==> src/rtl/reg_file_sb.sv <==
// rtl/reg_file_sb.sv - register file with write-to-read bypass and pending-write scoreboard
module reg_file_sb #(
  parameter int WIDTH   = 16,
  parameter int DEPTH   = 8,
  parameter int ZERO_R0 = 0,
  localparam int AW     = $clog2(DEPTH)
) (
  input  logic             clk,
  input  logic             reset,
  input  logic             wr_en,
  input  logic [AW-1:0]    wr_addr,
  input  logic [WIDTH-1:0] wr_data,
  input  logic             rsv_en,
  input  logic [AW-1:0]    rsv_addr,
  input  logic [AW-1:0]    rd_addr0,
  input  logic [AW-1:0]    rd_addr1,
  output logic [WIDTH-1:0] rd_data0,
  output logic [WIDTH-1:0] rd_data1,
  output logic             rd_busy0,
  output logic             rd_busy1,
  output logic [DEPTH-1:0] pending
);

  logic [WIDTH-1:0] regs_q [DEPTH];
  logic [WIDTH-1:0] regs_d [DEPTH];
  logic [DEPTH-1:0] pending_q, pending_d;
  logic [WIDTH-1:0] rd_data0_q, rd_data0_d, rd_data1_q, rd_data1_d;
  logic             rd_busy0_q, rd_busy0_d, rd_busy1_q, rd_busy1_d;
  logic             wr_ok, rsv_ok, rd_ok0, rd_ok1;

  // Out-of-range addresses and (optionally) r0 are treated as non-existent.
  function automatic logic addr_ok(input logic [AW-1:0] a);
    return (int'(a) < DEPTH) && !((ZERO_R0 != 0) && (a == '0));
  endfunction

  always_comb begin
    regs_d    = regs_q;
    pending_d = pending_q;
    wr_ok     = wr_en && addr_ok(wr_addr);
    rsv_ok    = rsv_en && addr_ok(rsv_addr);
    rd_ok0    = addr_ok(rd_addr0);
    rd_ok1    = addr_ok(rd_addr1);

    if (wr_ok) begin
      regs_d[wr_addr]    = wr_data;
      pending_d[wr_addr] = 1'b0;
    end
    // Reserve applied after the write so a newly issued producer wins.
    if (rsv_ok) begin
      pending_d[rsv_addr] = 1'b1;
    end

    // Reading next-state storage gives the write bypass for free.
    rd_data0_d = rd_ok0 ? regs_d[rd_addr0] : '0;
    rd_data1_d = rd_ok1 ? regs_d[rd_addr1] : '0;
    rd_busy0_d = rd_ok0 ? pending_d[rd_addr0] : 1'b0;
    rd_busy1_d = rd_ok1 ? pending_d[rd_addr1] : 1'b0;
  end

  always_ff @(posedge clk or negedge reset) begin
    if (!reset) begin
      regs_q     <= '{default: '0};
      pending_q  <= '0;
      rd_data0_q <= '0;
      rd_data1_q <= '0;
      rd_busy0_q <= 1'b0;
      rd_busy1_q <= 1'b0;
    end else begin
      regs_q     <= regs_d;
      pending_q  <= pending_d;
      rd_data0_q <= rd_data0_d;
      rd_data1_q <= rd_data1_d;
      rd_busy0_q <= rd_busy0_d;
      rd_busy1_q <= rd_busy1_d;
    end
  end

  assign rd_data0 = rd_data0_q;
  assign rd_data1 = rd_data1_q;
  assign rd_busy0 = rd_busy0_q;
  assign rd_busy1 = rd_busy1_q;
  assign pending  = pending_q;

endmodule

==> config.mk <==
export PLATFORM = ihp-sg13g2
export DESIGN_NAME = reg_file_sb
export DESIGN_NICKNAME = d
export VERILOG_FILES = /design/src/rtl/reg_file_sb.sv
export SDC_FILE = /design/constraint.sdc
export NUM_CORES = 1
export LEC_CHECK = 0
export BUFFER_PORTS_ARGS = -buffer_cell sg13g2_buf_2
export CAP_MARGIN = 20
export CORE_MARGIN = 35
export CORE_UTILIZATION = 60
export CTS_CLUSTER_DIAMETER = 50
export DETAILED_ROUTE_END_ITERATION = 8
export GPL_ROUTABILITY_DRIVEN = 0
export GPL_TIMING_DRIVEN = 1
export MAX_ROUTING_LAYER = Metal4
export PLACE_DENSITY = 0.82
export SKIP_LAST_GASP = 1
export SLEW_MARGIN = 30
export SYNTH_ARGS = -nofsm -noshare
export SYNTH_HDL_FRONTEND = slang
export SYNTH_SLANG_ARGS = --single-unit
export TNS_END_PERCENT = 5
==> constraint.sdc <==
create_clock -name clk -period 1.5 [get_ports clk]
set_input_delay 0.3 -clock clk [delete_from_list [all_inputs] [get_ports clk]]
set_output_delay 0.3 -clock clk [all_outputs]
set_load 0.02 [all_outputs]
==> metrics.csv, run 1 <==
stage,metric,value,unit
sta,Fin Hold WS,0.185,ns
sta,RSZ-0062 raised after global routing,false,
synth,"Primary FF master, synth",dfrbpq_1,
synth,yosys synthesis warning count,1,
power_and_ir_drop,Max IR drop VDD,12.2,mV
finish,final instance area,19200,µm²
routing,wire per inst,36.6,µm
sta,fmax,826,MHz
global_route,vias in the first global route,8177,
sta,setup violators final,0,
clocking,CTS root buffer,buf_8,
sta,pins over their fanout limit,1,
sta,worst-margin pin slew,0.443,ns
setup_path,Reg-to-Reg Start,regs_q[49]$_DFF_PN0_,
synth,"Distinct cells, synth",31,
clocking,maximum clock path buffer count,3,
finish,Area growth syn-to-layout,16.8,%
finish,"Core Util, Final",73.1,%
power_and_ir_drop,P_leak,0.596,µW
floorplan,Core Box Area,26200,µm²
clocking,Clock Latency Late Sink,0.38,ns
finish,"most common cell after layout, fill and taps aside",o21ai_1,
synth,Mapped Cells,950,
setup_path,Crit path required time,1.73,ns
clocking,postcts setup bufs,0,
setup_path,CP endpoint kind,flop,
run,max-cap violation count,0,
routing,Avg Vias per Cell,7.35,
global_route,GR Util Metal4,0.766,%
synth,Avg Inst Size Synth,17.3,µm²
routing,Post-DRT Antenna Nets,0,
global_route,initial antenna violation count,0,
run_status,outcome,"complete, but fails checks",
floorplan,full die area,55400,µm²
clocking,CTS buffer count,49,
placed_design,Post-DP Area,17600,µm²
global_route,routing usage on Metal3,16.5,%
setup_path,WP data arrival,1.44,ns
clocking,# hold bufs at CTS,0,
finish,most frequent cells in the layout,"174 x o21ai_1, 170 x dfrbpq_1, 108 x buf_2, 93 x nor2_1, 93 x buf_1",
placed_design,pre-CTS setup slack,-0.00826,ns
floorplan,initial core utilization,62.6,%
floorplan,std cell rows,42,
placed_design,Detailed Place HPWL,30800,µm
hold_path,Hold Path Class,input pin to flop,
sta,final clock skew,0.00831,ns
hold_path,worst hold start,wr_data[9],
clocking,cts repair resizes,0,
clocking,clock slew seen by the registers of the worst setup and hold paths,0.03,ns
sta,PnR worst setup slack,0.289,ns
power_and_ir_drop,PwrDens,726,nW/µm²
floorplan,Tap Cells,0,
routing,DRT iter0 DRCs,650,
sta,Final Critical Period,1.21,ns
finish,# fillers,1124,
setup_path,crit path launch type,input pin,
sta,Slew Limit Fails,0,
routing,TritonRoute pass-1 iters,4,
synth,Synth Cell Area,16400,µm²
sta,"Hold Vio Cnt, Final",0,
placed_design,count of input and output buffers,73,
sta,Final period util,80.7,%
floorplan,# IOs,74,
clocking,H-tree level count,5,
routing,vias,8488,
setup_path,crit path from,wr_addr[1],
clocking,count of clock tree sinks,170,
synth,sequential area share after synthesis,50.8,%
finish,layout net count,1179,
global_route,Global Route Metal2 Usage,23.5,%
floorplan,Die Y,235,µm
floorplan,Die W,235,µm
clocking,CTS tree,done,
finish,share of cells above drive strength 1,20.4,%
sta,worst rel slew slack,82.3,%
power_and_ir_drop,Pwr Total,13900,µW
setup_path,largest fanout on the critical path,8,
global_route,largest net degree at the start of global routing,17,
global_route,grt ovf,0,
global_route,global-route wire length before repair,62300,µm
run_status,violated checks,fanout limit,
setup_path,"Worst Path Class, Setup",input pin to flop,
global_route,Total GRT Usage,13.8,%
routing,routed wire length,42300,µm
global_route,busiest grt layer,Metal2,
routing,DR DRC count,0,
synth,Seq cells post-synth,170,
synth,Synthesized Nets,982,
finish,antenna diode count,0,
-- flip-flops by register name (all words and copies together) (netlist names) --
register  flops
rd_data1     16
regs_q      128
rd_data0     16
rd_busy0      1
rd_busy1      1
pending       8
-- synth_stat cells, drive strengths merged, types with 23 or more instances --
cell      n  area share, %
o21ai   174            9.6
a21oi    47            3.0
dfrbpq  170             51
nand2    52            2.3
nor3     49            2.8
nand3    69            3.8
mux2     57            6.3
nor4     32            3.5
inv      27           0.90
buf      91            7.2
nor2     95            4.2
nand4    23            1.5
-- metrics by stage --
step | cells | setup TNS [ns]
4_1_cts | 1155 | 0
3_5_place_dp | 1096 | -0.00826
3_3_place_gp | 1096 | 0
6_report | 1155 | 0
5_1_grt | 1155 | 0
2_1_floorplan | 950 | 0
-- final cells by class --
type,count,area [µm²],share of cell area (%)
multi-input combinational,662,6740,35.2
timing repair buffer,237,2390,12.5
inverter,27,147,0.767
sequential,170,8330,43.5
clock inverter,10,54.4,0.284
clock buffer,49,1500,7.85
-- where the power goes --
part | internal, µW | switching (µW)
Sequential | 7190 | 177
Clock | 3180 | 1550
Combinational | 679 | 1130
-- worst max-delay path, stage by stage --
cell and delay, ns:
buf_2 0.10, nor2b_2 0.17, buf_4 0.18, buf_8 0.11, a21oi_1 0.12, o21ai_1 0.16
nand4_1 0.16, nor4_2 0.12
-- cell families (layout without fill, tap and decap cells) --
logic type | count (synthesis) | after routing | synth area share (%)
flops | 170 | 170 | 50.8
mux | 57 | 57 | 6.32
compound gates | 237 | 237 | 13.7
simple gates | 368 | 368 | 21.1
buf+inv | 118 | 323 | 8.10
-- final timing paths --
check / slack [ns] / to / cells past startpoint
worst max-delay path: 0.29 / rd_data1[15]$_DFF_PN0_ / 8
min in group asynchronous: 0.21 / regs_q[15]$_DFF_PN0_ / 1
worst max register to register: 0.57 / rd_data1[1]$_DFF_PN0_ / 5
worst min register to register: 0.30 / regs_q[92]$_DFF_PN0_ / 2
worst min-delay path: 0.19 / regs_q[121]$_DFF_PN0_ / 3
max in group asynchronous: 0.82 / regs_q[38]$_DFF_PN0_ / 3
-- metal layers --
metal / vias to the layer above / wire length (µm) / share of wire [%]
Metal2: 4059 / 19200 / 45
Metal1: 3879 / - / -
Metal4: 0 / 3730 / 8.8
Metal3: 550 / 19400 / 46
Metal5: - / 0 / 0
(Power assumes the default switching activity.)
==> inputs of run 2 (changes only) <==
--- a/config.mk
+++ b/config.mk
@@ -5,16 +5,17 @@
 export SDC_FILE = /design/constraint.sdc
 export NUM_CORES = 1
 export LEC_CHECK = 0
+export ABC_AREA = 1
 export BUFFER_PORTS_ARGS = -buffer_cell sg13g2_buf_2
 export CAP_MARGIN = 20
 export CORE_MARGIN = 35
-export CORE_UTILIZATION = 60
+export CORE_UTILIZATION = 55
 export CTS_CLUSTER_DIAMETER = 50
 export DETAILED_ROUTE_END_ITERATION = 8
 export GPL_ROUTABILITY_DRIVEN = 0
 export GPL_TIMING_DRIVEN = 1
 export MAX_ROUTING_LAYER = Metal4
-export PLACE_DENSITY = 0.82
+export PLACE_DENSITY = 0.79
 export SKIP_LAST_GASP = 1
 export SLEW_MARGIN = 30
 export SYNTH_ARGS = -nofsm -noshare
==> constraint.sdc (replaced) <==
create_clock -name clk -period 1.1 [get_ports clk]
set_input_delay 0.22 -clock clk [delete_from_list [all_inputs] [get_ports clk]]
set_output_delay 0.22 -clock clk [all_outputs]
set_load 0.02 [all_outputs]
==> metrics.csv, run 2 <==
stage,metric,value,unit,change
run_status,outcome,"complete, but fails checks",,unchanged
run_status,violated checks,fanout limit,,unchanged
synth,Synth area leaders,"dfrbpq_1 45%, nand3_1 24%, nand2_1 15%",,"was dfrbpq_1 51%, o21ai_1 9.6%, mux2_1 6.2%"
sta,PnR worst setup slack,0.0680,ns,was 0.289 ns
synth,Synth Cell Area,18300,µm²,was 16400 µm²
routing,vias,11300,,was 8488
floorplan,full die area,63800,µm²,was 55400 µm²
global_route,vias in the first global route,10900,,was 8177
routing,TritonRoute pass-1 iters,5,,was 4
setup_path,Max stage delay on crit path,0.20,ns,was 0.18 ns
placed_design,count of input and output buffers,73,,unchanged
synth,Synth area leader,dfrbpq_1,,unchanged
placed_design,Detailed Place HPWL,38300,µm,was 30800 µm
sta,Fin Hold WS,0.117,ns,was 0.185 ns
power_and_ir_drop,Max IR drop VDD,12.2,mV,about the same
clocking,CTS tree,done,,unchanged
routing,routed wire length,50600,µm,was 42300 µm
run,max-cap violation count,0,,unchanged
finish,antenna diode count,0,,unchanged
placed_design,placed insts,1710,,was 1096
floorplan,Tap Cells,0,,unchanged
clocking,CTS buffer count,49,,unchanged
routing,wire per inst,28.6,µm,was 36.6 µm
floorplan,std cell rows,47,,was 42
routing,Avg Vias per Cell,6.39,,was 7.35
setup_path,"Worst Path Class, Setup",input pin to flop,,unchanged
setup_path,WP data arrival,1.28,ns,was 1.44 ns
finish,Biggest register,regs_q,,unchanged
setup_path,largest fanout on the critical path,8,,unchanged
sta,worst rel slew slack,89.9,%,was 82.3%
floorplan,Die W,253,µm,was 235 µm
finish,number of flip-flops in the largest register,128,,unchanged
synth,Avg Inst Size Synth,14.2,µm²,was 17.3 µm²
floorplan,Core Box Area,32400,µm²,was 26200 µm²
floorplan,Die Y,253,µm,was 235 µm
clocking,# hold bufs at CTS,0,,unchanged
routing,DRT iter0 DRCs,945,,was 650
clocking,clock slew seen by the registers of the worst setup and hold paths,0.03,ns,about the same
global_route,global-route wire length before repair,77500,µm,was 62300 µm
sta,fmax,969,MHz,
setup_path,crit path launch type,input pin,,unchanged
sta,"Hold Vio Cnt, Final",0,,unchanged
setup_path,CP endpoint kind,flop,,unchanged
setup_path,Crit path required time,1.35,ns,was 1.73 ns
sta,final clock skew,0.00685,ns,was 0.00831 ns
sta,RSZ-0062 raised after global routing,true,,was false
sta,pins over their fanout limit,1,,unchanged
finish,share of cells above drive strength 1,22.2,%,was 20.4%
synth,Seq cells post-synth,170,,unchanged
synth,Mapped Cells,1292,,was 950
finish,layout net count,1793,,was 1179
finish,most frequent cells in the layout,"478 x nand3_1, 384 x nand2_1, 323 x buf_1, 170 x dfrbpq_1, 137 x nand2_2",,"was 174 x o21ai_1, 170 x dfrbpq_1, 108 x buf_2, 93 x nor2_1, 93 x buf_1"
synth,Synth top area share,45.4,%,was 50.8%
sta,Slew Limit Fails,0,,unchanged
clocking,Clock Latency Late Sink,0.37,ns,was 0.38 ns
routing,DR DRC count,0,,unchanged
synth,"Distinct cells, synth",13,,was 31
global_route,largest net degree at the start of global routing,17,,unchanged
floorplan,# IOs,74,,unchanged
global_route,Total GRT Usage,14.2,%,was 13.8%
synth,yosys synthesis warning count,1,,unchanged
setup_path,cells along the critical path,"buf_2, inv_2, nor2_2, buf_4, buf_8, nand3_1, nand3_1, nand3_1, nand2_1, nand2_1, nand2_1",,"was buf_2, nor2b_2, buf_4, buf_8, a21oi_1, o21ai_1, nand4_1, nor4_2"
setup_path,slowest CP cell,buf_4,,unchanged
global_route,grt ovf,0,,unchanged
placed_design,pre-CTS setup slack,-0.348,ns,was -0.00826 ns
clocking,H-tree level count,5,,unchanged
synth,most frequent cell after synthesis,nand3_1,,was o21ai_1
routing,Post-DRT Antenna Nets,0,,unchanged
floorplan,initial core utilization,56.6,%,was 62.6%
synth,"Primary FF master, synth",dfrbpq_1,,unchanged
sta,Final period util,93.8,%,
clocking,CTS root buffer,buf_8,,unchanged
synth,Synthesized Nets,1324,,was 982
finish,"most common cell after layout, fill and taps aside",nand3_1,,was o21ai_1
synth,sequential area share after synthesis,45.4,%,was 50.8%
sta,Final Critical Period,1.03,ns,
power_and_ir_drop,P_leak,0.740,µW,was 0.596 µW
power_and_ir_drop,PwrDens,835,nW/µm²,was 726 nW/µm²
clocking,count of clock tree sinks,170,,unchanged
sta,setup violators final,0,,unchanged
clocking,maximum clock path buffer count,3,,unchanged
sta,worst-margin pin slew,0.253,ns,was 0.443 ns
global_route,initial antenna violation count,0,,unchanged
synth,most common library cells after synthesis,"478 x nand3_1, 384 x nand2_1, 170 x dfrbpq_1",,"was 174 x o21ai_1, 170 x dfrbpq_1, 93 x nor2_1"
hold_path,Hold Path Class,input pin to flop,,unchanged
finish,Finished Layout Cells,1769,,was 1155
finish,Area growth syn-to-layout,29.1,%,was 16.8%
[run 2: changes by cell type in the layout (fill, tap and decap cells not counted), moves of 17 or more]
cell	delta
buf_1	+230
buf_8	+21
nor3_1	-47
nand2_2	+135
nor2_1	-91
mux2_1	-56
nand2_1	+334
a21oi_1	-34
nand4_1	-23
nand3_1	+409
inv_1	-17
o21ai_1	-174
nor4_2	-20
[run 2: kinds of logic after synthesis]
kind of cell	Yosys count	synth area share [%]
buffers and inverters	113	7.05
DFF	170	45.4
and+or+nand+nor	1009	47.5
[run 2: what timing repair did]
action / CTS / global route
setup buffers: 0 / 0
gates resized for setup: 0 / 1
endpoints found under the setup margin: 0 / 6
hold endpoints to repair: 0 / 0
[run 2: power by group]
group          internal [µW]  switching (µW)  total [µW]
Sequential              9760             255       10000
Clock                   4340            2110        6460
Combinational           1320            1980        3310
Total                  15400            4350       19800
[run 2: final timing paths]
kind / start / slack, ns / cells after the start / end
max: wr_addr[1] / 0.07 / 11 / rd_data0[4]$_DFF_PN0_
min: wr_data[6] / 0.12 / 3 / regs_q[22]$_DFF_PN0_
max reg2reg: pending[6]$_DFF_PN0_ / 0.26 / 6 / rd_busy1$_DFF_PN0_
min reg2reg: regs_q[92]$_DFF_PN0_ / 0.29 / 2 / regs_q[92]$_DFF_PN0_
max in group asynchronous: reset / 0.38 / 4 / rd_data0[0]$_DFF_PN0_
min in group asynchronous: reset / 0.29 / 2 / regs_q[70]$_DFF_PN0_
[run 2: layout make-up]
cell class                 count  area, µm²
clock buffer                  49       1500
clock inverter                10       54.4
fill                        1462       8730
inverter                      17        127
multi-input combinational   1009       8720
sequential                   170       8330
timing repair buffer         514       4950
[run 2: layer usage]
metal	global-route usage [%]	wire, µm
Metal5	-	0
Metal4	0.996	4830
Metal3	16.0	21700
Metal2	25.0	24000
[run 2: worst max-delay path, delay by kind of cell]
| family | cells | cell delay [ns] |
|---|---|---|
| buffers and inverters | 4 | 0.44 |
| and+or+nand+nor | 7 | 0.62 |
[run 2: stage by stage]
stage | setup TNS (ns) | area [µm²] | power [µW] | util (%)
final | 0 | 23700 | 19800 | 73.1
after global routing | -0.00160 | 23700 | 20400 | 73.1
after CTS | 0 | 23700 | 19700 | 73.1
after detailed placement | -8.72 | 22100 | 13300 | 68.3
after global placement | -5.49 | 22100 | 13200 | 68.2
after floorplan | 0 | 18300 | 11800 | -
==> inputs of run 3 (changes only) <==
--- a/config.mk
+++ b/config.mk
@@ -9,13 +9,12 @@
 export BUFFER_PORTS_ARGS = -buffer_cell sg13g2_buf_2
 export CAP_MARGIN = 20
 export CORE_MARGIN = 35
-export CORE_UTILIZATION = 55
-export CTS_CLUSTER_DIAMETER = 50
+export CORE_UTILIZATION = 30
+export CTS_CLUSTER_DIAMETER = 40
 export DETAILED_ROUTE_END_ITERATION = 8
 export GPL_ROUTABILITY_DRIVEN = 0
 export GPL_TIMING_DRIVEN = 1
 export MAX_ROUTING_LAYER = Metal4
-export PLACE_DENSITY = 0.79
 export SKIP_LAST_GASP = 1
 export SLEW_MARGIN = 30
 export SYNTH_ARGS = -nofsm -noshare
==> metrics.csv, run 3 (synthesized netlist as in run 2, its figures left out) <==
stage,metric,value,unit,change
run,max-cap violation count,0,,unchanged
sta,worst rel slew slack,87.8,%,was 89.9%
sta,"Hold Vio Cnt, Final",0,,unchanged
power_and_ir_drop,Power Internal,15500,µW,was 15400 µW
power_and_ir_drop,Clock power frac,32.6,%,about the same
floorplan,Die W,317,µm,was 253 µm
floorplan,Core Box Area,59800,µm²,was 32400 µm²
clocking,maximum clock path buffer count,3,,unchanged
setup_path,cells along the critical path,buf_2,,"was buf_2, inv_2, nor2_2, buf_4, buf_8, nand3_1, nand3_1, nand3_1, nand2_1, nand2_1, nand2_1"
power_and_ir_drop,Flop pwr share,50.7,%,was 50.6%
clocking,CTS buffer count,49,,unchanged
sta,final clock skew,0.00836,ns,was 0.00685 ns
routing,DR DRC count,0,,unchanged
clocking,clock slew seen by the registers of the worst setup and hold paths,0.03,ns,about the same
placed_design,count of input and output buffers,73,,unchanged
routing,Avg Vias per Cell,6.07,,was 6.39
setup_path,WP data arrival,0.76,ns,was 1.28 ns
clocking,cts repair resizes,0,,unchanged
routing,WL Metal2,25500,µm,was 24000 µm
global_route,initial antenna violation count,0,,unchanged
routing,TritonRoute pass-1 iters,5,,unchanged
routing,Metal3 routed WL,23300,µm,was 21700 µm
finish,most frequent cells in the layout,"478 x nand3_1, 384 x nand2_1, 320 x buf_1, 170 x dfrbpq_1, 137 x nand2_2",,"was 478 x nand3_1, 384 x nand2_1, 323 x buf_1, 170 x dfrbpq_1, 137 x nand2_2"
sta,Final period util,88.8,%,was 93.8%
run_status,outcome,"complete, but fails checks",,unchanged
setup_path,CP endpoint kind,primary output,,was flop
global_route,vias in the first global route,11000,,was 10900
finish,"most common cell after layout, fill and taps aside",nand3_1,,unchanged
sta,worst-margin pin slew,0.306,ns,was 0.253 ns
setup_path,Crit path required time,0.88,ns,was 1.35 ns
floorplan,Tap Cells,0,,unchanged
finish,Area growth syn-to-layout,30.9,%,was 29.1%
global_route,global-route wire length before repair,79700,µm,was 77500 µm
run_status,violated checks,fanout limit,,unchanged
floorplan,Die Y,317,µm,was 253 µm
routing,Metal4 WL,3590,µm,was 4830 µm
clocking,count of clock tree sinks,170,,unchanged
finish,number of flip-flops in the largest register,128,,unchanged
hold_path,Hold Path Class,input pin to flop,,unchanged
routing,DRT iter0 DRCs,706,,was 945
floorplan,initial core utilization,30.7,%,was 56.6%
global_route,Total GRT Usage,9.38,%,was 14.2%
finish,register area,8330,µm²,unchanged
finish,antenna diode count,0,,unchanged
setup_path,crit-path leading delay family,flip-flops,,was simple AND/OR/NAND/NOR gates
finish,multi-input logic area,8720,µm²,unchanged
setup_path,crit path buf inv count,1,,was 4
power_and_ir_drop,Pwr Total,19800,µW,about the same
setup_path,Worst Reg2Reg Path Length in Cells,7,,was 6
finish,# fillers,3805,,was 1462
setup_path,crit path launch type,flop,,was input pin
global_route,largest net degree at the start of global routing,17,,unchanged
setup_path,slowest CP cell,dfrbpq_1,,was buf_4
sta,fmax,1020,MHz,was 969 MHz
finish,Biggest register,regs_q,,unchanged
finish,layout net count,1819,,was 1793
power_and_ir_drop,combinational share of power,16.7,%,about the same
setup_path,Stages on worst setup path,1,,was 11
sta,RSZ-0062 raised after global routing,false,,was true
sta,Slew Limit Fails,0,,unchanged
clocking,postcts setup bufs,0,,unchanged
clocking,CTS root buffer,buf_8,,unchanged
clocking,Clock Latency Late Sink,0.38,ns,was 0.37 ns
placed_design,Detailed Place HPWL,40800,µm,was 38300 µm
setup_path,Max stage delay on crit path,0.24,ns,was 0.20 ns
clocking,H-tree level count,5,,unchanged
routing,wire per inst,29.2,µm,was 28.6 µm
power_and_ir_drop,Max IR drop VDD,24.6,mV,was 12.2 mV
floorplan,std cell rows,64,,was 47
sta,Final Critical Period,0.977,ns,was 1.03 ns
finish,share of cells above drive strength 1,23.5,%,was 22.2%
floorplan,full die area,101000,µm²,was 63800 µm²
sta,Fin Hold WS,0.123,ns,was 0.117 ns
sta,pins over their fanout limit,1,,unchanged
setup_path,"Worst Path Class, Setup",flop to primary output,,was input pin to flop
routing,routed wire length,52400,µm,was 50600 µm
clocking,# hold bufs at CTS,0,,unchanged
routing,vias,10900,,was 11300
setup_path,largest fanout on the critical path,2,,was 8
power_and_ir_drop,P_leak,2.39,µW,was 0.740 µW
clocking,CTS tree,done,,unchanged
hold_path,Hold Crit Depth,3,,unchanged
power_and_ir_drop,Net Switching,4320,µW,was 4350 µW
placed_design,Post-DP Area,22400,µm²,was 22100 µm²
routing,Post-DRT Antenna Nets,0,,unchanged
global_route,grt ovf,0,,unchanged
sta,setup violators final,0,,unchanged
floorplan,# IOs,74,,unchanged
finish,final instance area,24000,µm²,was 23700 µm²
power_and_ir_drop,Switching Share,21.8,%,was 22.0%
power_and_ir_drop,PwrDens,825,nW/µm²,was 835 nW/µm²
run 3: final timing paths:
check	start	endpoint	slack, ns
hold reg to reg	regs_q[61]$_DFF_PN0_	regs_q[61]$_DFF_PN0_	0.29
hold / removal	wr_data[2]	regs_q[34]$_DFF_PN0_	0.12
setup / recovery	pending[2]$_DFF_PN0_	pending[2]	0.12
min in group asynchronous	reset	rd_data1[0]$_DFF_PN0_	0.26
setup reg to reg	pending[6]$_DFF_PN0_	rd_busy0$_DFF_PN0_	0.26
max in group asynchronous	reset	regs_q[119]$_DFF_PN0_	0.49
run 3: through the flow:
stage / worst slack, ns / setup TNS (ns) / utilization, % / std cells
2_1_floorplan: 0.0698 / 0 / - / 1292
3_3_place_gp: -0.239 / -8.01 / 37.5 / 1736
3_5_place_dp: -0.247 / -8.36 / 37.5 / 1736
4_1_cts: 0.0674 / 0 / 40.1 / 1795
5_1_grt: 0.0258 / 0 / 40.1 / 1795
6_report: 0.123 / 0 / 40.1 / 1795
run 3: power by group through the flow:
stage / combinational, µW / sequential, µW / clock [µW]
2_1_floorplan: 1680 / 10200 / 0
3_3_place_gp: 3230 / 10100 / 0
3_5_place_dp: 3290 / 10100 / 0
4_1_cts: 3320 / 10000 / 6490
5_1_grt: 3690 / 10100 / 6780
6_report: 3310 / 10000 / 6460
run 3: metal layers:
layer	part of all wire (%)	global-route usage, %	up-vias
Metal1	-	-	5456
Metal2	49	16.3	4962
Metal3	44	10.9	486
Metal4	6.9	0.596	0
Metal5	0	-	-
run 3: cell type report:
class                           count  share of cell area [%]
Clock inverter                     10                   0.227
Sequential cell                   170                    34.7
Multi-Input combinational cell   1009                    36.3
Timing Repair Buffer              540                    22.0
Clock buffer                       49                    6.27
Inverter                           17                   0.529
